This design was run with a modified .lib file in place of the original IHP SG13G2 PDK's. Gate delays, capacitances and power were changed (see the excerpt below), so these are not the results of the original IHP SG13G2. The PDK's .lef, .gds and wire RC files are unchanged.

[src/rtl/ece564_pkg.sv]
// Shared constants and the loader state type for the input SRAM loader.
package ece564_pkg;

   localparam int DATA_W = 16;
   localparam int ADDR_W = 12;
   localparam logic [DATA_W-1:0] END_WORD = 16'h00FF;

   typedef enum logic [2:0] {
      ST_IDLE    = 3'd0,
      ST_LOAD    = 3'd1,
      ST_TERM    = 3'd2,
      ST_RUN     = 3'd3,
      ST_WAIT_HI = 3'd4,
      ST_WAIT_LO = 3'd5,
      ST_DONE    = 3'd6
   } loader_state_t;

endpackage

[src/rtl/input_sram_loader_busy_watchdog.sv]
// busy_watchdog: counts enabled cycles and flags expiry in the cycle that
// would be the TIMEOUT_CYCLES-th enabled cycle. Only instantiated when the
// loader is built with LOADER_TIMEOUT_EN.
module busy_watchdog #(
   parameter int TIMEOUT_CYCLES = 4095
) (
   input  logic clk,
   input  logic reset_b,
   input  logic enable,
   input  logic clear,
   output logic expired
);

   localparam int CNT_W = $clog2(TIMEOUT_CYCLES + 1);
   localparam logic [CNT_W-1:0] CNT_LAST = CNT_W'(TIMEOUT_CYCLES - 1);

   logic [CNT_W-1:0] count_reg;

   // Expiry is combinational so the FSM can leave the wait state on that same edge.
   assign expired = enable && (count_reg == CNT_LAST);

   // Cycle counter: cleared outside the wait window, frozen once expired.
   always_ff @(posedge clk) begin
      if (reset_b || clear) begin
         count_reg <= '0;
      end else if (enable && !expired) begin
         count_reg <= count_reg + 1'b1;
      end
   end

endmodule

[src/rtl/input_sram_loader.sv]
// input_sram_loader: streams host words into the input SRAM, appends a
// terminator word, kicks the DUT and waits for its busy flag to cycle.
// Optional watchdog on the busy wait is enabled by defining LOADER_TIMEOUT_EN.
// Note: reset_b is an active-high synchronous reset despite its name.
module input_sram_loader #(
   parameter logic [ece564_pkg::DATA_W-1:0] END_WORD = ece564_pkg::END_WORD,
   parameter int ADDR_W         = ece564_pkg::ADDR_W,
   parameter int TIMEOUT_CYCLES = 4095
) (
   input  logic                          clk,
   input  logic                          reset_b,
   input  logic                          s_valid,
   output logic                          s_ready,
   input  logic [ece564_pkg::DATA_W-1:0] s_data,
   input  logic                          s_last,
   output logic [ADDR_W-1:0]             ldr_sram_write_address,
   output logic [ece564_pkg::DATA_W-1:0] ldr_sram_write_data,
   output logic                          ldr_sram_write_enable,
   output logic                          dut_run,
   input  logic                          dut_busy,
   output logic                          job_done,
   output logic                          err_overflow,
   output logic                          err_end_word,
   output logic                          err_timeout,
   output logic [ADDR_W-1:0]             word_count
);

   import ece564_pkg::*;

   // The top address is kept free so the terminator always fits.
   localparam logic [ADDR_W-1:0] ADDR_LAST = '1;

   loader_state_t state_reg, state_next;

   logic [ADDR_W-1:0] addr_reg, addr_next;
   logic [ADDR_W-1:0] count_reg, count_next;
   logic [ADDR_W-1:0] base_addr, base_count;
   logic              err_overflow_reg, err_overflow_next;
   logic              err_end_word_reg, err_end_word_next;
   logic              base_overflow, base_end_word;

   logic accepting, handshake, job_start;
   logic is_end_word, at_limit, word_write;
   logic in_wait, wd_expired;

   assign accepting   = (state_reg == ST_IDLE) || (state_reg == ST_LOAD);
   assign handshake   = s_valid && accepting;
   assign job_start   = handshake && (state_reg == ST_IDLE);
   assign in_wait     = (state_reg == ST_WAIT_HI) || (state_reg == ST_WAIT_LO);

   // A new job restarts address, count and sticky errors before its first word.
   assign base_addr     = job_start ? '0 : addr_reg;
   assign base_count    = job_start ? '0 : count_reg;
   assign base_overflow = job_start ? 1'b0 : err_overflow_reg;
   assign base_end_word = job_start ? 1'b0 : err_end_word_reg;

   assign is_end_word = (s_data == END_WORD);
   assign at_limit    = (base_addr == ADDR_LAST);
   assign word_write  = handshake && !is_end_word && !at_limit;

`ifdef LOADER_TIMEOUT_EN
   logic err_timeout_reg;

   busy_watchdog #(
      .TIMEOUT_CYCLES (TIMEOUT_CYCLES)
   ) u_watchdog (
      .clk     (clk),
      .reset_b (reset_b),
      .enable  (in_wait),
      .clear   (!in_wait),
      .expired (wd_expired)
   );

   // Sticky timeout flag, cleared with the other errors on a new job.
   always_ff @(posedge clk) begin
      if (reset_b) begin
         err_timeout_reg <= 1'b0;
      end else if (job_start) begin
         err_timeout_reg <= 1'b0;
      end else if (wd_expired) begin
         err_timeout_reg <= 1'b1;
      end
   end

   assign err_timeout = err_timeout_reg;
`else
   assign wd_expired  = 1'b0;
   assign err_timeout = 1'b0;
`endif

   // State register.
   always_ff @(posedge clk) begin
      if (reset_b) begin
         state_reg <= ST_IDLE;
      end else begin
         state_reg <= state_next;
      end
   end

   // Next-state logic.
   always_comb begin
      state_next = state_reg;
      case (state_reg)
         ST_IDLE: begin
            if (handshake) state_next = s_last ? ST_TERM : ST_LOAD;
         end
         ST_LOAD: begin
            if (handshake && s_last) state_next = ST_TERM;
         end
         ST_TERM:    state_next = ST_RUN;
         ST_RUN:     state_next = ST_WAIT_HI;
         ST_WAIT_HI: begin
            if (wd_expired)    state_next = ST_DONE;
            else if (dut_busy) state_next = ST_WAIT_LO;
         end
         ST_WAIT_LO: begin
            if (wd_expired || !dut_busy) state_next = ST_DONE;
         end
         ST_DONE:    state_next = ST_IDLE;
         default:    state_next = ST_IDLE;
      endcase
   end

   // Outputs; pulses and write strobe are masked while reset is asserted.
   always_comb begin
      s_ready                = accepting || reset_b;
      ldr_sram_write_enable  = !reset_b && (word_write || (state_reg == ST_TERM));
      ldr_sram_write_address = base_addr;
      ldr_sram_write_data    = '0;
      if (state_reg == ST_TERM) begin
         ldr_sram_write_data = END_WORD;
      end else if (word_write) begin
         ldr_sram_write_data = s_data;
      end
      dut_run      = !reset_b && (state_reg == ST_RUN);
      job_done     = !reset_b && (state_reg == ST_DONE);
      err_overflow = err_overflow_reg;
      err_end_word = err_end_word_reg;
      word_count   = count_reg;
   end

   // Datapath next values: address, accepted-word count and sticky errors.
   always_comb begin
      addr_next         = base_addr;
      count_next        = base_count;
      err_overflow_next = base_overflow;
      err_end_word_next = base_end_word;
      if (handshake) begin
         count_next = base_count + 1'b1;
         if (is_end_word) begin
            err_end_word_next = 1'b1;
         end else if (at_limit) begin
            err_overflow_next = 1'b1;
         end else begin
            addr_next = base_addr + 1'b1;
         end
      end
      // Leave the next job a clean address; the count stays visible until then.
      if (state_reg == ST_DONE) begin
         addr_next = '0;
      end
   end

   // Datapath registers.
   always_ff @(posedge clk) begin
      if (reset_b) begin
         addr_reg         <= '0;
         count_reg        <= '0;
         err_overflow_reg <= 1'b0;
         err_end_word_reg <= 1'b0;
      end else begin
         addr_reg         <= addr_next;
         count_reg        <= count_next;
         err_overflow_reg <= err_overflow_next;
         err_end_word_reg <= err_end_word_next;
      end
   end

endmodule

[config.mk]
export PLATFORM = ihp-sg13g2
export DESIGN_NAME = input_sram_loader
export DESIGN_NICKNAME = d
export VERILOG_FILES = /design/src/rtl/ece564_pkg.sv /design/src/rtl/input_sram_loader_busy_watchdog.sv /design/src/rtl/input_sram_loader.sv
export SDC_FILE = /design/constraint.sdc
export NUM_CORES = 1
export LEC_CHECK = 0
export BUFFER_PORTS_ARGS = -buffer_cell sg13g2_buf_1
export CORE_ASPECT_RATIO = 0.6
export CORE_UTILIZATION = 48
export CTS_CLUSTER_SIZE = 5
export DETAILED_ROUTE_END_ITERATION = 6
export HOLD_SLACK_MARGIN = 0.12
export LIB_FILES = /design/modified/sg13g2_stdcell_typ_1p20V_25C.lib
export PLACE_DENSITY = 0.89
export SETUP_SLACK_MARGIN = 0.4
export SYNTH_ARGS = -nofsm -noshare
export SYNTH_HDL_FRONTEND = slang
export SYNTH_SLANG_ARGS = --single-unit
[constraint.sdc]
create_clock -name clk -period 1.8 [get_ports clk]
set_clock_uncertainty 0.15 [all_clocks]
set_input_delay 0 -clock clk [delete_from_list [all_inputs] [get_ports clk]]
set_output_delay 0 -clock clk [all_outputs]
set_load 0.01 [all_outputs]
[ihp-sg13g2_excerpts/config.mk]
# Some lines of ihp-sg13g2/config.mk
# A value set with ?= is a default, which the design's own settings replace.
export DONT_USE_CELLS += \
sg13g2_lgcp_1 \
sg13g2_sighold \
sg13g2_slgcp_1 \
sg13g2_dfrbp_2
export IO_PLACER_V ?= Metal2
export IO_PLACER_H ?= Metal3
export CORE_MARGIN ?= 17.5
export PLACE_DENSITY ?= 0.65
export MIN_ROUTING_LAYER    ?= Metal2
export MAX_ROUTING_LAYER    ?= Metal5
[ihp-sg13g2_excerpts/tech.lef]
# Some lines of ihp-sg13g2/lef/sg13g2_tech.lef
LAYER Metal2
  TYPE ROUTING ;
  DIRECTION VERTICAL ;
  PITCH 0.48 ;
  WIDTH 0.20 ;
END Metal2
LAYER Metal3
  TYPE ROUTING ;
  DIRECTION HORIZONTAL ;
  PITCH 0.42 ;
  WIDTH 0.20 ;
END Metal3
LAYER Metal4
  TYPE ROUTING ;
  DIRECTION VERTICAL ;
  PITCH 0.48 ;
  WIDTH 0.20 ;
END Metal4
LAYER Metal5
  TYPE ROUTING ;
  DIRECTION HORIZONTAL ;
  PITCH 0.42 ;
  WIDTH 0.20 ;
END Metal5
# Some lines of ihp-sg13g2/lef/sg13g2_stdcell.lef
SITE CoreSite
  CLASS CORE ;
  SIZE 0.48 BY 3.78 ;
END CoreSite
[ihp-sg13g2_excerpts/setRC.tcl]
# Some lines of ihp-sg13g2/setRC.tcl
# kohm/um and pF/um, for estimates until the routed wires are extracted.
set_layer_rc -layer Metal2 -resistance 2.53519E-03 -capacitance 1.69121E-04
set_layer_rc -layer Metal3 -resistance 1.54329E-03 -capacitance 1.82832E-04
set_layer_rc -layer Metal4 -resistance 6.31424E-04 -capacitance 1.66454E-04
set_layer_rc -layer Metal5 -resistance 6.84051E-04 -capacitance 8.57431E-05
set_wire_rc -signal -resistance 2.07259E-03 -capacitance 1.73072E-04
set_wire_rc -clock -resistance 2.48603E-03 -capacitance 1.44812E-04
[ihp-sg13g2_excerpts/modified/cells.lib]
/* modified .lib: these are not the original PDK's values */
/* An excerpt, not the whole library; the values are the modified ones that the flow read. It holds,
   for a selection of cell families, the type with the most instances after synthesis of run 1. It
   also covers part of the worst setup path after layout of run 1. Some of that path's arcs have
   their delay table, with only the index points near the path's slews and loads. Where several
   tables fit an arc's edges, the slowest sets its delay; tables that set no delay on this path are
   left out. The other tables are samples, cut to their first index points. Other cells, attributes
   and tables are omitted. */
/* /design/modified/sg13g2_stdcell_typ_1p20V_25C.lib (modified) */
library (sg13g2_stdcell_typ_1p20V_25C) {
  delay_model : table_lookup;
  capacitive_load_unit (1,pf);
  leakage_power_unit : "1pW";
  time_unit : "1ns";
  voltage_unit : "1V";
  nom_voltage : 1.2;
  power_lut_template (POWER_7x7ds1) {
    variable_1 : input_transition_time;
    variable_2 : total_output_net_capacitance;
  }
  lu_table_template (TIMING_DELAY_7x7ds1) {
    variable_1 : input_net_transition;
    variable_2 : total_output_net_capacitance;
  }
  power_lut_template (passive_POWER_7x1ds1) {
    variable_1 : input_transition_time;
  }
  cell (sg13g2_a21oi_1) {
    area : 9.072;
    cell_leakage_power : 231.244;
    pin (Y) {
      direction : "output";
      function : "!((A1*A2)+B1)";
      max_capacitance : 0.3;
      timing () {
        related_pin : "A1";
        timing_sense : negative_unate;
        timing_type : combinational;
        cell_rise (TIMING_DELAY_7x7ds1) {
          index_1 ("0.0186, 0.0966");
          index_2 ("0.001, 0.0234, 0.039");
          values ( \
            "0.045972, 0.175129, 0.263361", \
            "0.0711948, 0.206939, 0.295587" \
          );
        }
      }
      internal_power () {
        related_pin : "B1";
        rise_power (POWER_7x7ds1) {
          index_1 ("0.0186, 0.0966");
          index_2 ("0.001, 0.0234, 0.039");
          values ( \
            "0.00244731, 0.00293559, 0.00289055", \
            "0.00238244, 0.00266401, 0.00271643" \
          );
        }
      }
    }
    pin (A1) {
      direction : "input";
      capacitance : 0.00235086;
    }
    pin (A2) {
      direction : "input";
      capacitance : 0.0023786;
    }
    pin (B1) {
      direction : "input";
      capacitance : 0.00224507;
    }
  }
  cell (sg13g2_and2_1) {
    area : 9.072;
    cell_leakage_power : 235.313;
    pin (X) {
      direction : "output";
      function : "(A*B)";
      max_capacitance : 0.3;
      internal_power () {
        related_pin : "B";
        rise_power (POWER_7x7ds1) {
          index_1 ("0.0186, 0.0966");
          index_2 ("0.001, 0.0234");
          values ( \
            "0.00953554, 0.0100267", \
            "0.0092347, 0.00967434" \
          );
        }
      }
    }
    pin (A) {
      direction : "input";
      capacitance : 0.0021866;
    }
    pin (B) {
      direction : "input";
      capacitance : 0.00218106;
    }
  }
  cell (sg13g2_and4_1) {
    area : 14.5152;
    pin (X) {
      direction : "output";
      function : "(A*B*C*D)";
      max_capacitance : 0.3;
      timing () {
        related_pin : "D";
        timing_sense : positive_unate;
        timing_type : combinational;
        cell_rise (TIMING_DELAY_7x7ds1) {
          index_1 ("0.0186, 0.0966, 0.174");
          index_2 ("0.001, 0.0234, 0.039");
          values ( \
            "0.191347, 0.304846, 0.367218", \
            "0.229638, 0.343662, 0.40586", \
            "0.257761, 0.373218, 0.435401" \
          );
        }
      }
    }
    pin (A) {
      direction : "input";
      capacitance : 0.002038;
    }
    pin (B) {
      direction : "input";
      capacitance : 0.00214638;
    }
    pin (C) {
      direction : "input";
      capacitance : 0.00214242;
    }
    pin (D) {
      direction : "input";
      capacitance : 0.00214927;
    }
  }
  cell (sg13g2_buf_1) {
    area : 7.2576;
    cell_leakage_power : 304.475;
    pin (X) {
      direction : "output";
      function : "A";
      max_capacitance : 0.3;
    }
    pin (A) {
      direction : "input";
      capacitance : 0.00172018;
    }
  }
  cell (sg13g2_buf_2) {
    area : 9.072;
    pin (X) {
      direction : "output";
      function : "A";
      max_capacitance : 0.6;
      timing () {
        related_pin : "A";
        timing_sense : positive_unate;
        timing_type : combinational;
        cell_fall (TIMING_DELAY_7x7ds1) {
          index_1 ("0.0966, 0.174, 0.3294");
          index_2 ("0.001, 0.0468, 0.078");
          values ( \
            "0.0953821, 0.156946, 0.191465", \
            "0.118758, 0.182189, 0.216857", \
            "0.151737, 0.219831, 0.254442" \
          );
        }
      }
    }
    pin (A) {
      direction : "input";
      capacitance : 0.00199064;
    }
  }
  cell (sg13g2_dfrbpq_1) {
    area : 48.9888;
    cell_leakage_power : 842.351;
    pin (Q) {
      direction : "output";
      function : "IQ";
      max_capacitance : 0.3;
    }
    pin (CLK) {
      direction : "input";
      capacitance : 0.00249271;
      internal_power () {
        rise_power (passive_POWER_7x1ds1) {
          index_1 ("0.0186, 0.0966, 0.174");
          values ( \
            "0.0160179, 0.0154577, 0.015496" \
          );
        }
      }
    }
    pin (D) {
      direction : "input";
      capacitance : 0.00127766;
    }
    pin (RESET_B) {
      direction : "input";
      capacitance : 0.00457799;
    }
    ff (IQ,IQN) {
      clear : "RESET_B'";
      clocked_on : "CLK";
      next_state : "D";
    }
  }
  cell (sg13g2_dfrbpq_2) {
    area : 50.8032;
    pin (Q) {
      direction : "output";
      function : "IQ";
      max_capacitance : 0.6;
      timing () {
        related_pin : "CLK";
        timing_sense : non_unate;
        timing_type : rising_edge;
        cell_rise (TIMING_DELAY_7x7ds1) {
          index_1 ("0.0186, 0.0966, 0.174");
          index_2 ("0.001, 0.0468");
          values ( \
            "0.244519, 0.349298", \
            "0.299341, 0.404106", \
            "0.336844, 0.441586" \
          );
        }
      }
    }
    pin (CLK) {
      direction : "input";
      capacitance : 0.00250115;
    }
    pin (D) {
      direction : "input";
      capacitance : 0.00128095;
    }
    pin (RESET_B) {
      direction : "input";
      capacitance : 0.00461765;
    }
    ff (IQ,IQN) {
      clear : "RESET_B'";
      clocked_on : "CLK";
      next_state : "D";
    }
  }
  cell (sg13g2_inv_1) {
    area : 5.4432;
    cell_leakage_power : 89.4645;
    pin (Y) {
      direction : "output";
      function : "!(A)";
      max_capacitance : 0.3;
      timing () {
        related_pin : "A";
        timing_sense : negative_unate;
        timing_type : combinational;
        cell_rise (TIMING_DELAY_7x7ds1) {
          index_1 ("0.0186, 0.0966, 0.174");
          index_2 ("0.001, 0.0234, 0.039");
          values ( \
            "0.0320809, 0.132439, 0.199894", \
            "0.0621401, 0.198711, 0.268854", \
            "0.0771565, 0.251207, 0.32953" \
          );
        }
      }
    }
    pin (A) {
      direction : "input";
      capacitance : 0.00260938;
    }
  }
  cell (sg13g2_mux2_1) {
    area : 18.144;
    cell_leakage_power : 534.556;
    pin (X) {
      direction : "output";
      function : "(!S*A0)+(S*A1)";
      max_capacitance : 0.3;
      timing () {
        related_pin : "A0";
        timing_sense : positive_unate;
        timing_type : combinational;
        cell_rise (TIMING_DELAY_7x7ds1) {
          index_1 ("0.0186, 0.0966, 0.174");
          index_2 ("0.001, 0.0234");
          values ( \
            "0.0754296, 0.142855", \
            "0.109336, 0.177079", \
            "0.13241, 0.201005" \
          );
        }
      }
    }
    pin (A0) {
      direction : "input";
      capacitance : 0.00211322;
    }
    pin (A1) {
      direction : "input";
      capacitance : 0.0021923;
    }
    pin (S) {
      direction : "input";
      capacitance : 0.00383824;
    }
  }
  cell (sg13g2_nand3_1) {
    area : 9.072;
    cell_leakage_power : 150.83;
    pin (Y) {
      direction : "output";
      function : "!(A*B*C)";
      max_capacitance : 0.3;
      timing () {
        related_pin : "A";
        timing_sense : negative_unate;
        timing_type : combinational;
        cell_fall (TIMING_DELAY_7x7ds1) {
          index_1 ("0.0186, 0.0966");
          index_2 ("0.001, 0.0234, 0.039");
          values ( \
            "0.0685302, 0.281179, 0.426357", \
            "0.108296, 0.338646, 0.484651" \
          );
        }
      }
    }
    pin (A) {
      direction : "input";
      capacitance : 0.0024478;
    }
    pin (B) {
      direction : "input";
      capacitance : 0.00255807;
    }
    pin (C) {
      direction : "input";
      capacitance : 0.00253229;
    }
  }
  cell (sg13g2_nor2_1) {
    area : 7.2576;
    cell_leakage_power : 208.967;
    pin (Y) {
      direction : "output";
      function : "!(A+B)";
      max_capacitance : 0.3;
    }
    pin (A) {
      direction : "input";
      capacitance : 0.00246295;
    }
    pin (B) {
      direction : "input";
      capacitance : 0.00236444;
    }
  }
  cell (sg13g2_nor4_2) {
    area : 21.7728;
    pin (Y) {
      direction : "output";
      function : "!(A+B+C+D)";
      max_capacitance : 0.6;
      timing () {
        related_pin : "D";
        timing_sense : negative_unate;
        timing_type : combinational;
        cell_rise (TIMING_DELAY_7x7ds1) {
          index_1 ("0.174, 0.3294");
          index_2 ("0.001, 0.0468");
          values ( \
            "0.160791, 0.604967", \
            "0.19929, 0.693601" \
          );
        }
      }
    }
    pin (A) {
      direction : "input";
      capacitance : 0.00466469;
    }
    pin (B) {
      direction : "input";
      capacitance : 0.0046309;
    }
    pin (C) {
      direction : "input";
      capacitance : 0.00459437;
    }
    pin (D) {
      direction : "input";
      capacitance : 0.00448252;
    }
  }
  cell (sg13g2_o21ai_1) {
    area : 9.072;
    cell_leakage_power : 201.358;
    pin (Y) {
      direction : "output";
      function : "!((A1+A2)*B1)";
      max_capacitance : 0.3;
      timing () {
        related_pin : "B1";
        timing_sense : negative_unate;
        timing_type : combinational;
        when : "(!A1 * A2)";
        cell_rise (TIMING_DELAY_7x7ds1) {
          index_1 ("0.0186, 0.0966");
          index_2 ("0.001, 0.0234, 0.039");
          values ( \
            "0.0343368, 0.136061, 0.204558", \
            "0.0654895, 0.192905, 0.262892" \
          );
        }
      }
    }
    pin (A1) {
      direction : "input";
      capacitance : 0.00320297;
    }
    pin (A2) {
      direction : "input";
      capacitance : 0.00317357;
    }
    pin (B1) {
      direction : "input";
      capacitance : 0.00304915;
    }
  }
  cell (sg13g2_or4_1) {
    area : 14.5152;
    cell_leakage_power : 294.138;
    pin (X) {
      direction : "output";
      function : "(A+B+C+D)";
      max_capacitance : 0.3;
      timing () {
        related_pin : "A";
        timing_sense : positive_unate;
        timing_type : combinational;
        cell_rise (TIMING_DELAY_7x7ds1) {
          index_1 ("0.0186, 0.0966, 0.174");
          index_2 ("0.001, 0.0234, 0.039");
          values ( \
            "0.066199, 0.134447, 0.177748", \
            "0.108417, 0.176516, 0.219832", \
            "0.137591, 0.2069, 0.250058" \
          );
        }
      }
    }
    pin (A) {
      direction : "input";
      capacitance : 0.00219967;
    }
    pin (B) {
      direction : "input";
      capacitance : 0.00212258;
    }
    pin (C) {
      direction : "input";
      capacitance : 0.00209473;
    }
    pin (D) {
      direction : "input";
      capacitance : 0.00202495;
    }
  }
  cell (sg13g2_tiehi) {
    area : 7.2576;
    cell_leakage_power : 100.454;
    pin (L_HI) {
      direction : "output";
      function : "1";
    }
  }
  cell (sg13g2_xnor2_1) {
    area : 14.5152;
    cell_leakage_power : 329.156;
    pin (Y) {
      direction : "output";
      function : "!(A^B)";
      max_capacitance : 0.3;
      timing () {
        related_pin : "A";
        timing_sense : non_unate;
        timing_type : combinational;
        cell_rise (TIMING_DELAY_7x7ds1) {
          index_1 ("0.0186, 0.0966, 0.174");
          index_2 ("0.001, 0.0234");
          values ( \
            "0.0489565, 0.167773", \
            "0.073744, 0.196725", \
            "0.0891425, 0.22173" \
          );
        }
      }
    }
    pin (A) {
      direction : "input";
      capacitance : 0.0053407;
    }
    pin (B) {
      direction : "input";
      capacitance : 0.00483389;
    }
  }
}
The following results are with the modified .lib, not the original.
* The excerpt's cells in the synthesized netlist of run 1
Cells by type:
- dfrbpq_1 | count 29, area of all instances 1420.7 µm²
- and2_1 | count 24, area of all instances 217.7 µm²
- nor2_1 | count 20, area of all instances 145.2 µm²
- a21oi_1 | count 18, area of all instances 163.3 µm²
- o21ai_1 | count 17, area of all instances 154.2 µm²
- nand3_1 | count 15, area of all instances 136.1 µm²
- inv_1 | count 12, area of all instances 65.3 µm²
- buf_1 | count 11, area of all instances 79.8 µm²
- and4_1 | count 6, area of all instances 87.1 µm²
- or4_1 | count 5, area of all instances 72.6 µm²
- xnor2_1 | count 4, area of all instances 58.1 µm²
- nor4_2 | count 3, area of all instances 65.3 µm²
- mux2_1 | count 3, area of all instances 54.4 µm²
- buf_2 | count 1, area of all instances 9.1 µm²
- tiehi | count 1, area of all instances 7.3 µm²
- types not in the excerpt (20) | count 84, area of all instances 887.0 µm²
- all cells | count 253, area of all instances 3623.1 µm²

* Worst setup path after layout of run 1, arc by arc
Loads are pin plus wire capacitance. Wire resistance can move a delay away from a plain table lookup.
Launch: kind reg-to-reg, launch clock arrival 0.2070 ns
Arc by arc:
- dfrbpq_2 | pins CLK to Q, edges rise to rise, wire delay to the input 0.0000 ns, slew at the input 0.0349 ns, fanout 2, load 0.0055 pF, arc delay 0.2663 ns, output arrival 0.4733 ns
- and4_1 | pins D to X, edges rise to rise, wire delay to the input 0.0000 ns, slew at the input 0.0395 ns, fanout 2, load 0.0173 pF, arc delay 0.2842 ns, output arrival 0.7576 ns
- nand4_1 | pins C to Y, edges rise to fall, wire delay to the input 0.0004 ns, slew at the input 0.1274 ns, fanout 1, load 0.0100 pF, arc delay 0.2906 ns, output arrival 1.0485 ns
- nor4_2 | pins D to Y, edges fall to rise, wire delay to the input 0.0002 ns, slew at the input 0.2516 ns, fanout 1, load 0.0028 pF, arc delay 0.1985 ns, output arrival 1.2472 ns
- buf_2 | pins A to X, edges rise to rise, wire delay to the input 0.0000 ns, slew at the input 0.1788 ns, fanout 3, load 0.0143 pF, arc delay 0.1371 ns, output arrival 1.3844 ns
- buf_1 | pins A to X, edges rise to rise, wire delay to the input 0.0002 ns, slew at the input 0.0444 ns, fanout 1, load 0.0028 pF, arc delay 0.0648 ns, output arrival 1.4494 ns
- buf_1 | pins A to X, edges rise to rise, wire delay to the input 0.0000 ns, slew at the input 0.0222 ns, fanout 1, load 0.0037 pF, arc delay 0.0581 ns, output arrival 1.5075 ns
- buf_1 | pins A to X, edges rise to rise, wire delay to the input 0.0000 ns, slew at the input 0.0246 ns, fanout 1, load 0.0048 pF, arc delay 0.0621 ns, output arrival 1.5696 ns
- nand3_1 | pins A to Y, edges rise to fall, wire delay to the input 0.0001 ns, slew at the input 0.0285 ns, fanout 1, load 0.0057 pF, arc delay 0.1183 ns, output arrival 1.6879 ns
- buf_2 | pins A to X, edges fall to fall, wire delay to the input 0.0001 ns, slew at the input 0.1220 ns, fanout 5, load 0.0311 pF, arc delay 0.1436 ns, output arrival 1.8316 ns
- o21ai_1 | pins B1 to Y, edges fall to rise, wire delay to the input 0.0002 ns, slew at the input 0.0603 ns, fanout 1, load 0.0048 pF, arc delay 0.0703 ns, output arrival 1.9021 ns
At the end point: arrival time 1.9022 ns, required time 1.6361 ns, path slack -0.2660 ns

The following results are with the modified .lib, not the original.
==> flow_summary_export.csv, run 1 <==
group,metric,value,unit
floorplan,ioPinCount,68,
synth,synth_area_per_cell,14.3,sq um
synth,yosys_register_bits,29,
global_routing,grt_start_max_net_pins,9,
routing,remaining_drc_errors,0,
routing,avgRoutedWirePerCell,26.6,microns
finish,drive_above_1_share,0.277,
sta,drv_fanout,0,
critical_path,crit_chain,"and4_1 -> nand4_1 -> nor4_2 -> buf_2 -> buf_1 -> buf_1 -> buf_1 -> nand3_1 -> buf_2 -> o21ai_1",
flow_run,cap_violations,0,
placed_design,gp_congestion,0.595,
floorplan,die-width,147,microns
pwr,p_leak,291,nW
finish,nets,467,
critical_path,path_common_cell,"buf_1",
clock_network,cts_root_buf,"buf_4",
sta,relSlewSlack,0.839,
synth,syn_area,3620,sq um
pwr,p_total,2.13,mW
finish,final_common_cell,"buf_1",
floorplan,core,7190,sq um
floorplan,rows,17,
clock_network,h-tree-depth,3,
pwr,p_switching,0.318,mW
sta,max_freq,484,MHz
global_routing,grt_pass1_vias,2619,
global_routing,busiest_layer,"Metal2",
sta,hold_violations,0,
synth,ys_seq_area_frac,0.392,
critical_path,end_kind,"flop",
sta,holdWs,127,ps
run_status,outcome,"complete, but fails checks",
routing,first_pass_iters,5,
sta,finalWorstSetupSlack,-266,ps
pwr,internal-power,1.81,mW
hold_path,hold_class,"input pin to primary output",
critical_path,cp_data_arrival_time,1900,ps
placed_design,post_dp_cell_area,4550,sq um
sta,rsz0062_at_grt,"yes",
synth,synthCells,253,
synth,synth_warnings,1,
clock_network,clock_latency,220,ps
critical_path,slowest_delay,290,ps
critical_path,critical-path-top-delay-family,"simple AND/OR/NAND/NOR gates",
pwr,cellPowerDensity,369,nW/um^2
placed_design,hpwl,7260,microns
clock_network,cts_buffers,9,
finish,mostFrequentLayoutCells,"buf_1 (90), buf_2 (51), tiehi (29)",
pwr,p_seq_frac,0.609,
global_routing,use_metal2,0.260,
pwr,clockPowerShare,0.218,
clock_network,cts_tree,"built",
global_routing,metal4_usage,0.00580,
finish,fill_cells,264,
run_status,violations,"negative setup slack",
critical_path,cp_max_fo,5,
sta,final.setup.tns,-4110,ps
routing,dr.first_iter.drc_count,366,
critical_path,path_class,"flop to flop",
sta,setup_viol,24,
global_routing,grt_pass1_wl,17600,microns
floorplan,initial_core_util,0.504,
pwr,worst_ir_drop_vdd,6.40,mV
critical_path,startpoint_type,"flop",
placed_design,pre_cts_slack,-23.3,ps
sta,slew_violations,0,
finish,fin_area,5770,sq um
critical_path,cp_slowest_cell,"nand4_1",
global_routing,track_usage,0.105,
synth,synthDistinctLibCells,35,
routing,ant_nets,0,
sta,worst_pin_slew,403,ps
clock_network,clkSinkCount,29,
routing,routed_wirelength,12000,microns
finish,syn2layout_area_growth,59.2,%
floorplan,die_area,15100,sq um
floorplan,taps,0,
pwr,swShare,0.149,
sta,fin_crit_sh,1.15,
routing,via_count,2800,
global_routing,gr-total-overflow,0,
pwr,combPwrFrac,0.173,
floorplan,die_height,102,microns
global_routing,antenna_found_initial,0,
sta,period_minus_slack,2070,ps
clock_network,clock_path_buffers,2,
routing,avgViaCountPerCell,6.21,
critical_path,critPathBufInv,5,
critical_path,required,1640,ps
placed_design,port_buffers,66,
clock_network,clkTransAtPathRegs,40,ps
finish,antennaDiodeCount,0,
global_routing,use_metal3,0.165,
[area by class of cell]
class / instances / area (sq um) / area share
multi-input combinational: 198 / 2170 / 0.376
tie: 30 / 218 / 0.0377
clock buffer: 13 / 160 / 0.0277
sequential: 29 / 1440 / 0.250
timing repair buffer: 166 / 1700 / 0.294
clock inverter: 3 / 16.3 / 0.00283
inverter: 12 / 67.1 / 0.0116
[timing repair]
action                                 in CTS  in global routing
pin swaps                                  23                 19
setup endpoints to repair                  55                 55
hold buffers                               15                  0
resized for setup                          75                 24
endpoints found under the hold margin      25                  0
setup buffers                              38                 10
[Yosys cell counts]
master / count / share of area
and3_2: 1 / 0.0035
and4_1: 6 / 0.024
a221oi_1: 2 / 0.0080
or3_1: 2 / 0.0070
nor2_2: 1 / 0.0030
tielo: 1 / 0.0020
a21oi_2: 1 / 0.0040
nor3_1: 6 / 0.015
a21o_1: 12 / 0.042
nor4_2: 3 / 0.018
nor2_1: 20 / 0.040
nand3_1: 15 / 0.038
or4_1: 5 / 0.020
dfrbpq_1: 29 / 0.39
buf_1: 11 / 0.022
xor2_1: 3 / 0.012
nor2b_1: 7 / 0.018
o21ai_1: 17 / 0.043
tiehi: 1 / 0.0020
nand2b_1: 7 / 0.018
buf_2: 1 / 0.0025
nand2b_2: 1 / 0.0040
inv_1: 12 / 0.018
nand2_2: 1 / 0.0030
nand3b_1: 3 / 0.011
or2_1: 2 / 0.0050
nor2b_2: 1 / 0.0035
nand2_1: 12 / 0.024
a21oi_1: 18 / 0.045
nand4_1: 13 / 0.039
and2_1: 24 / 0.060
mux2_1: 3 / 0.015
xnor2_1: 4 / 0.016
nor4_1: 2 / 0.0060
a22oi_1: 6 / 0.018
[per-stage QoR]
| step | cells | utilization |
|---|---|---|
| after floorplan | 281 | - |
| after global placement | 372 | 0.634 |
| after detailed placement | 372 | 0.634 |
| after CTS | 441 | 0.780 |
| after global routing | 451 | 0.803 |
| final | 451 | 0.803 |
[kinds of logic after synthesis]
family,after synthesis,share of synthesized area
AO/OA/AOI/OAI,56,0.160
XOR/XNOR,7,0.0280
buffers and inverters,24,0.0426
flip-flops,29,0.392
multiplexers,3,0.0150
other,2,0.00401
AND/OR/NAND/NOR,132,0.359
[worst reg2reg max path: stages, from the launching register on]
cell      delay, ps
dfrbpq_2        270
and4_1          280
nand4_1         290
nor4_2          200
buf_2           140
buf_1            70
buf_1            60
buf_1            60
nand3_1         120
buf_2           140
o21ai_1          70
[power by group through the flow]
stage	logic [mW]	clock network [mW]	registers, mW
floorplan	0.118	0	1.30
global placement	0.187	0	1.31
detailed placement	0.192	0	1.31
CTS	0.325	0.459	1.29
global route	0.390	0.498	1.29
finish	0.368	0.463	1.30
[per-layer routing]
layer   wire (microns)  vias to the layer above  share of wire
Metal1               -                     1283              -
Metal2            5140                     1273           0.43
Metal3            5450                      226           0.46
Metal4            1340                       18           0.11
Metal5              54                        -         0.0045
[final timing paths]
kind | to | cells past startpoint | start | slack (ps)
setup reg to reg | addr_reg[1] | 10 | addr_reg[4] | -270
hold / removal | ldr_sram_write_data[10] | 4 | s_data[10] | 130
setup / recovery | addr_reg[1] | 10 | addr_reg[4] | -270
hold reg to reg | word_count[9] | 2 | word_count[9] | 310
(Power assumes the default switching activity.)
==> inputs of run 2 (changes only) <==
Settings changed: PLACE_DENSITY 0.89 to 0.78.
The following results are with the modified .lib, not the original.
==> flow_summary_export.csv, run 2 (synthesized netlist as in run 1, its figures left out) <==
group,metric,value,unit
routing,avgViaCountPerCell,6.21,
run_status,outcome,"complete, but fails checks",
critical_path,cp_slowest_cell,"nand4_1",
finish,fin_area,6130,sq um
floorplan,initial_core_util,0.504,
critical_path,end_kind,"primary output",
routing,remaining_drc_errors,0,
sta,slew_violations,0,
routing,first_pass_iters,5,
routing,drt-metal2-wl,5690,microns
clock_network,cts_buffers,9,
floorplan,die-width,147,microns
sta,holdWs,145,ps
placed_design,post_dp_cell_area,4560,sq um
routing,via_count,2930,
placed_design,gp_congestion,0.603,
finish,layout.core_utilization,0.853,
hold_path,hold_class,"input pin to primary output",
routing,dr.first_iter.drc_count,289,
sta,fin_crit_sh,1.14,
sta,setup_viol,24,
critical_path,cp_data_arrival_time,1910,ps
clock_network,h-tree-depth,3,
finish,final_common_cell,"buf_1",
critical_path,cp_max_fo,3,
sta,worst_pin_slew,334,ps
routing,dr_wl_metal4,1520,microns
pwr,p_total,2.20,mW
routing,wl_metal3,5660,microns
critical_path,crit_chain,"and4_1 -> nand4_1 -> nor4_2 -> buf_2 -> nand2b_2 -> buf_2 -> o21ai_1 -> buf_2",
floorplan,ioPinCount,68,
finish,syn2layout_area_growth,69.2,%
sta,drv_fanout,0,
routing,avgRoutedWirePerCell,27.4,microns
global_routing,gr-total-overflow,0,
floorplan,die_height,102,microns
critical_path,path_class,"flop to primary output",
sta,max_freq,486,MHz
finish,mostFrequentLayoutCells,"buf_1 (96), buf_2 (50), tiehi (29)",
clock_network,clock_latency,210,ps
finish,nets,488,
clock_network,cts_tree,"built",
finish,antennaDiodeCount,0,
pwr,cellPowerDensity,359,nW/um^2
critical_path,startpoint_type,"flop",
critical_path,path_common_cell,"buf_2",
sta,relSlewSlack,0.867,
global_routing,grt_pass1_vias,2613,
pwr,worst_ir_drop_vdd,6.19,mV
critical_path,required,1650,ps
placed_design,pre_cts_slack,-21.2,ps
global_routing,track_usage,0.0993,
floorplan,taps,0,
global_routing,grt_pass1_wl,16900,microns
flow_run,cap_violations,0,
clock_network,clkTransAtPathRegs,30,ps
finish,drive_above_1_share,0.307,
floorplan,die_area,15100,sq um
floorplan,core,7190,sq um
clock_network,clkSinkCount,29,
clock_network,clock_path_buffers,2,
global_routing,antenna_found_initial,0,
placed_design,port_buffers,66,
pwr,p_leak,274,nW
floorplan,rows,17,
global_routing,grt_start_max_net_pins,9,
routing,ant_nets,0,
run_status,violations,"negative setup slack",
placed_design,hpwl,7250,microns
sta,finalWorstSetupSlack,-259,ps
critical_path,slowest_delay,300,ps
clock_network,cts_root_buf,"buf_4",
routing,routed_wirelength,12900,microns
sta,rsz0062_at_grt,"yes",
sta,hold_violations,0,
sta,period_minus_slack,2060,ps
[run 2: final timing paths]
| kind | start | end | slack (ps) | depth (start not counted) |
|---|---|---|---|---|
| worst max-delay path | addr_reg[4] | ldr_sram_write_data[4] | -260 | 8 |
| worst min-delay path | s_data[11] | ldr_sram_write_data[11] | 150 | 4 |
| worst min register to register | err_end_word | err_end_word | 290 | 2 |
| worst max register to register | addr_reg[4] | addr_reg[0] | -120 | 9 |
[run 2: timing repair]
| action | in CTS | in global routing |
|---|---|---|
| gates resized for setup | 70 | 64 |
| hold endpoints to repair | 25 | 0 |
| setup endpoints to repair | 51 | 57 |
| setup buffers | 50 | 19 |
| pin swaps | 24 | 23 |
| hold buffers | 15 | 0 |
[run 2: metrics by stage]
step,TNS [ps],instances
floorplan,0,281
global placement,0,372
detailed placement,-82.7,372
CTS,-1540,453
global route,-6840,472
finish,-4450,472
[run 2: power breakdown]
| part | switching, mW | total [mW] | internal (mW) |
|---|---|---|---|
| registers | 0.00730 | 1.29 | 1.29 |
| logic | 0.162 | 0.432 | 0.270 |
| clock network | 0.173 | 0.475 | 0.302 |
[run 2: worst max-delay path: cells and delay by family, from the launching register on]
kind                   cells  cell delay, ps
AOI/OAI and AO/OA          1             110
and+or+nand+nor            4             970
buffers and inverters      3             360
DFF                        1             260
[run 2: area by class of cell]
type,instances,area (sq um)
fill,246,1060
timing repair buffer,187,2040
clock inverter,3,16.3
sequential,29,1440
clock buffer,13,160
tie,30,218
inverter,12,65.3
multi-input combinational,198,2190
[run 2: routing by layer]
metal | up-vias | track usage | share of wire
Metal4 | 22 | 0.00153 | 0.12
Metal2 | 1309 | 0.235 | 0.44
Metal5 | - | 0 | 0.0053
Metal1 | 1334 | - | -
Metal3 | 265 | 0.168 | 0.44
==> inputs of run 3 (changes only) <==
Settings changed: CELL_PAD_IN_SITES_DETAIL_PLACEMENT from default to 0, CELL_PAD_IN_SITES_GLOBAL_PLACEMENT from default to 2, CORE_UTILIZATION 48 to 29, PLACE_DENSITY 0.78 to default, PLACE_DENSITY_LB_ADDON from default to 0.1.
The following results are with the modified .lib, not the original.
==> flow_summary_export.csv, run 3 (synthesized netlist as in run 1, its figures left out) <==
group,metric,value,unit
critical_path,r2r_start,"addr_reg[4]",
critical_path,required,1650,ps
clock_network,clock_path_buffers,2,
placed_design,port_buffers,66,
hold_path,hold_path_startpoint,"s_data[10]",
placed_design,hpwl,8030,microns
global_routing,antenna_found_initial,0,
critical_path,cp_max_fo,4,
sta,slew_violations,0,
finish,final_common_cell,"buf_1",
floorplan,rows,22,
pwr,p_leak,753,nW
pwr,cellPowerDensity,399,nW/um^2
routing,routed_wirelength,10900,microns
clock_network,clkSinkCount,29,
routing,ant_nets,0,
sta,worst_pin_slew,333,ps
clock_network,clock_latency,150,ps
floorplan,die_area,21800,sq um
critical_path,end_kind,"primary output",
hold_path,worstHoldEndpoint,"ldr_sram_write_data[10]",
floorplan,die-width,179,microns
floorplan,initial_core_util,0.303,
sta,rsz0062_at_grt,"yes",
global_routing,track_usage,0.0690,
clock_network,cts_root_buf,"buf_8",
sta,max_freq,553,MHz
critical_path,cp_data_arrival_time,1660,ps
pwr,worst_ir_drop_vdd,4.52,mV
global_routing,grt_pass1_vias,2693,
sta,relSlewSlack,0.867,
routing,first_pass_iters,4,
global_routing,grt_pass1_wl,16800,microns
placed_design,gp_congestion,0.567,
finish,syn2layout_area_growth,65.5,%
critical_path,path_class,"flop to primary output",
critical_path,r2r_cells,9,
floorplan,ioPinCount,68,
critical_path,r2r-end,"addr_reg[5]",
finish,nets,485,
clock_network,clkTransAtPathRegs,20,ps
routing,via_count,2473,
clock_network,h-tree-depth,3,
hold_path,hold-path-cell-count,4,
routing,avgRoutedWirePerCell,23.3,microns
floorplan,die_height,122,microns
finish,antennaDiodeCount,0,
finish,drive_above_1_share,0.245,
global_routing,grt_start_max_net_pins,9,
critical_path,startpoint_type,"flop",
sta,drv_fanout,0,
hold_path,hold_class,"input pin to primary output",
run_status,outcome,"complete, but fails checks",
sta,fin_crit_sh,1.01,
routing,avgViaCountPerCell,5.27,
run_status,violations,"negative setup slack",
routing,remaining_drc_errors,0,
clock_network,cts_tree,"built",
global_routing,gr-total-overflow,0,
floorplan,core,12000,sq um
flow_run,cap_violations,0,
clock_network,cts_buffers,9,
sta,period_minus_slack,1810,ps
critical_path,reg2reg_slack,30,ps
placed_design,pre_cts_slack,65.2,ps
finish,mostFrequentLayoutCells,"buf_1 (117), buf_2 (40), tiehi (29)",
routing,dr.first_iter.drc_count,99,
floorplan,taps,0,
sta,setup_viol,3,
sta,finalWorstSetupSlack,-9.09,ps
sta,hold_violations,0,
sta,holdWs,133,ps
-- run 3: cell types whose count changed in the layout (fill, tap and decap cells not counted), moves of 2 or more --
cell	change
and2_1	+2
nor2_2	-3
and2_2	-2
nand2_1	+2
buf_16	+2
nor2_1	+3
buf_8	-3
buf_2	-10
buf_1	+21
buf_4	-12
nand2_2	-2
-- run 3: critical path, cell delays in order (launching register included) --
cell	delay [ps]
dfrbpq_2	260
and4_1	240
nand4_1	160
buf_2	120
nor4_2	130
buf_2	130
nand2b_2	180
buf_2	140
nor2_2	60
buf_2	90
-- run 3: power by group --
| group | internal (mW) | switching (mW) |
|---|---|---|
| registers | 1.29 | 0.00635 |
| clock network | 0.562 | 0.190 |
| logic | 0.207 | 0.135 |
| total | 2.06 | 0.331 |
-- run 3: what timing repair did --
action | CTS | global route
gates resized for setup | 51 | 39
pin swaps | 23 | 21
setup buffers | 37 | 15
endpoints found under the hold margin | 21 | 0
setup endpoints to repair | 53 | 53
hold buffers | 14 | 0
-- run 3: cell type report --
class,count,area (sq um)
multi-input cells,198,2170
inverters,12,65.3
clock buffers,13,241
repair buffers,184,1850
flip-flops and latches,29,1440
tie cells,30,218
clock inverters,3,16.3
fillers,754,5980
-- run 3: metal layers --
layer	GRT usage	vias to the layer above	routed length, microns
Metal5	0	-	47
Metal3	0.132	46	5600
Metal2	0.144	1104	5130
Metal1	-	1319	-
Metal4	0.000427	4	153
-- run 3: how the worst max path moves through the flow --
stage | start | cells past startpoint | to | slack [ps]
final | addr_reg[4] | 9 | ldr_sram_write_data[11] | -9
after global routing | addr_reg[2] | 9 | ldr_sram_write_data[3] | -140
after CTS | addr_reg[4] | 8 | ldr_sram_write_data[3] | -30
after detailed placement | addr_reg[5] | 8 | ldr_sram_write_data[11] | 70
after global placement | addr_reg[5] | 7 | addr_reg[2] | 40
after floorplan | addr_reg[4] | 5 | addr_reg[6] | 110
-- run 3: metrics by stage --
step | power [mW] | instance area, sq um | std cells | utilization | setup TNS, ps
after detailed placement | 1.51 | 4670 | 387 | 0.390 | 0
after global placement | 1.52 | 4670 | 387 | 0.390 | 0
after global routing | 2.47 | 6000 | 469 | 0.501 | -2300
after CTS | 2.37 | 5660 | 454 | 0.473 | -138
final | 2.39 | 6000 | 469 | 0.501 | -12.7
after floorplan | 1.42 | 3910 | 281 | - | 0
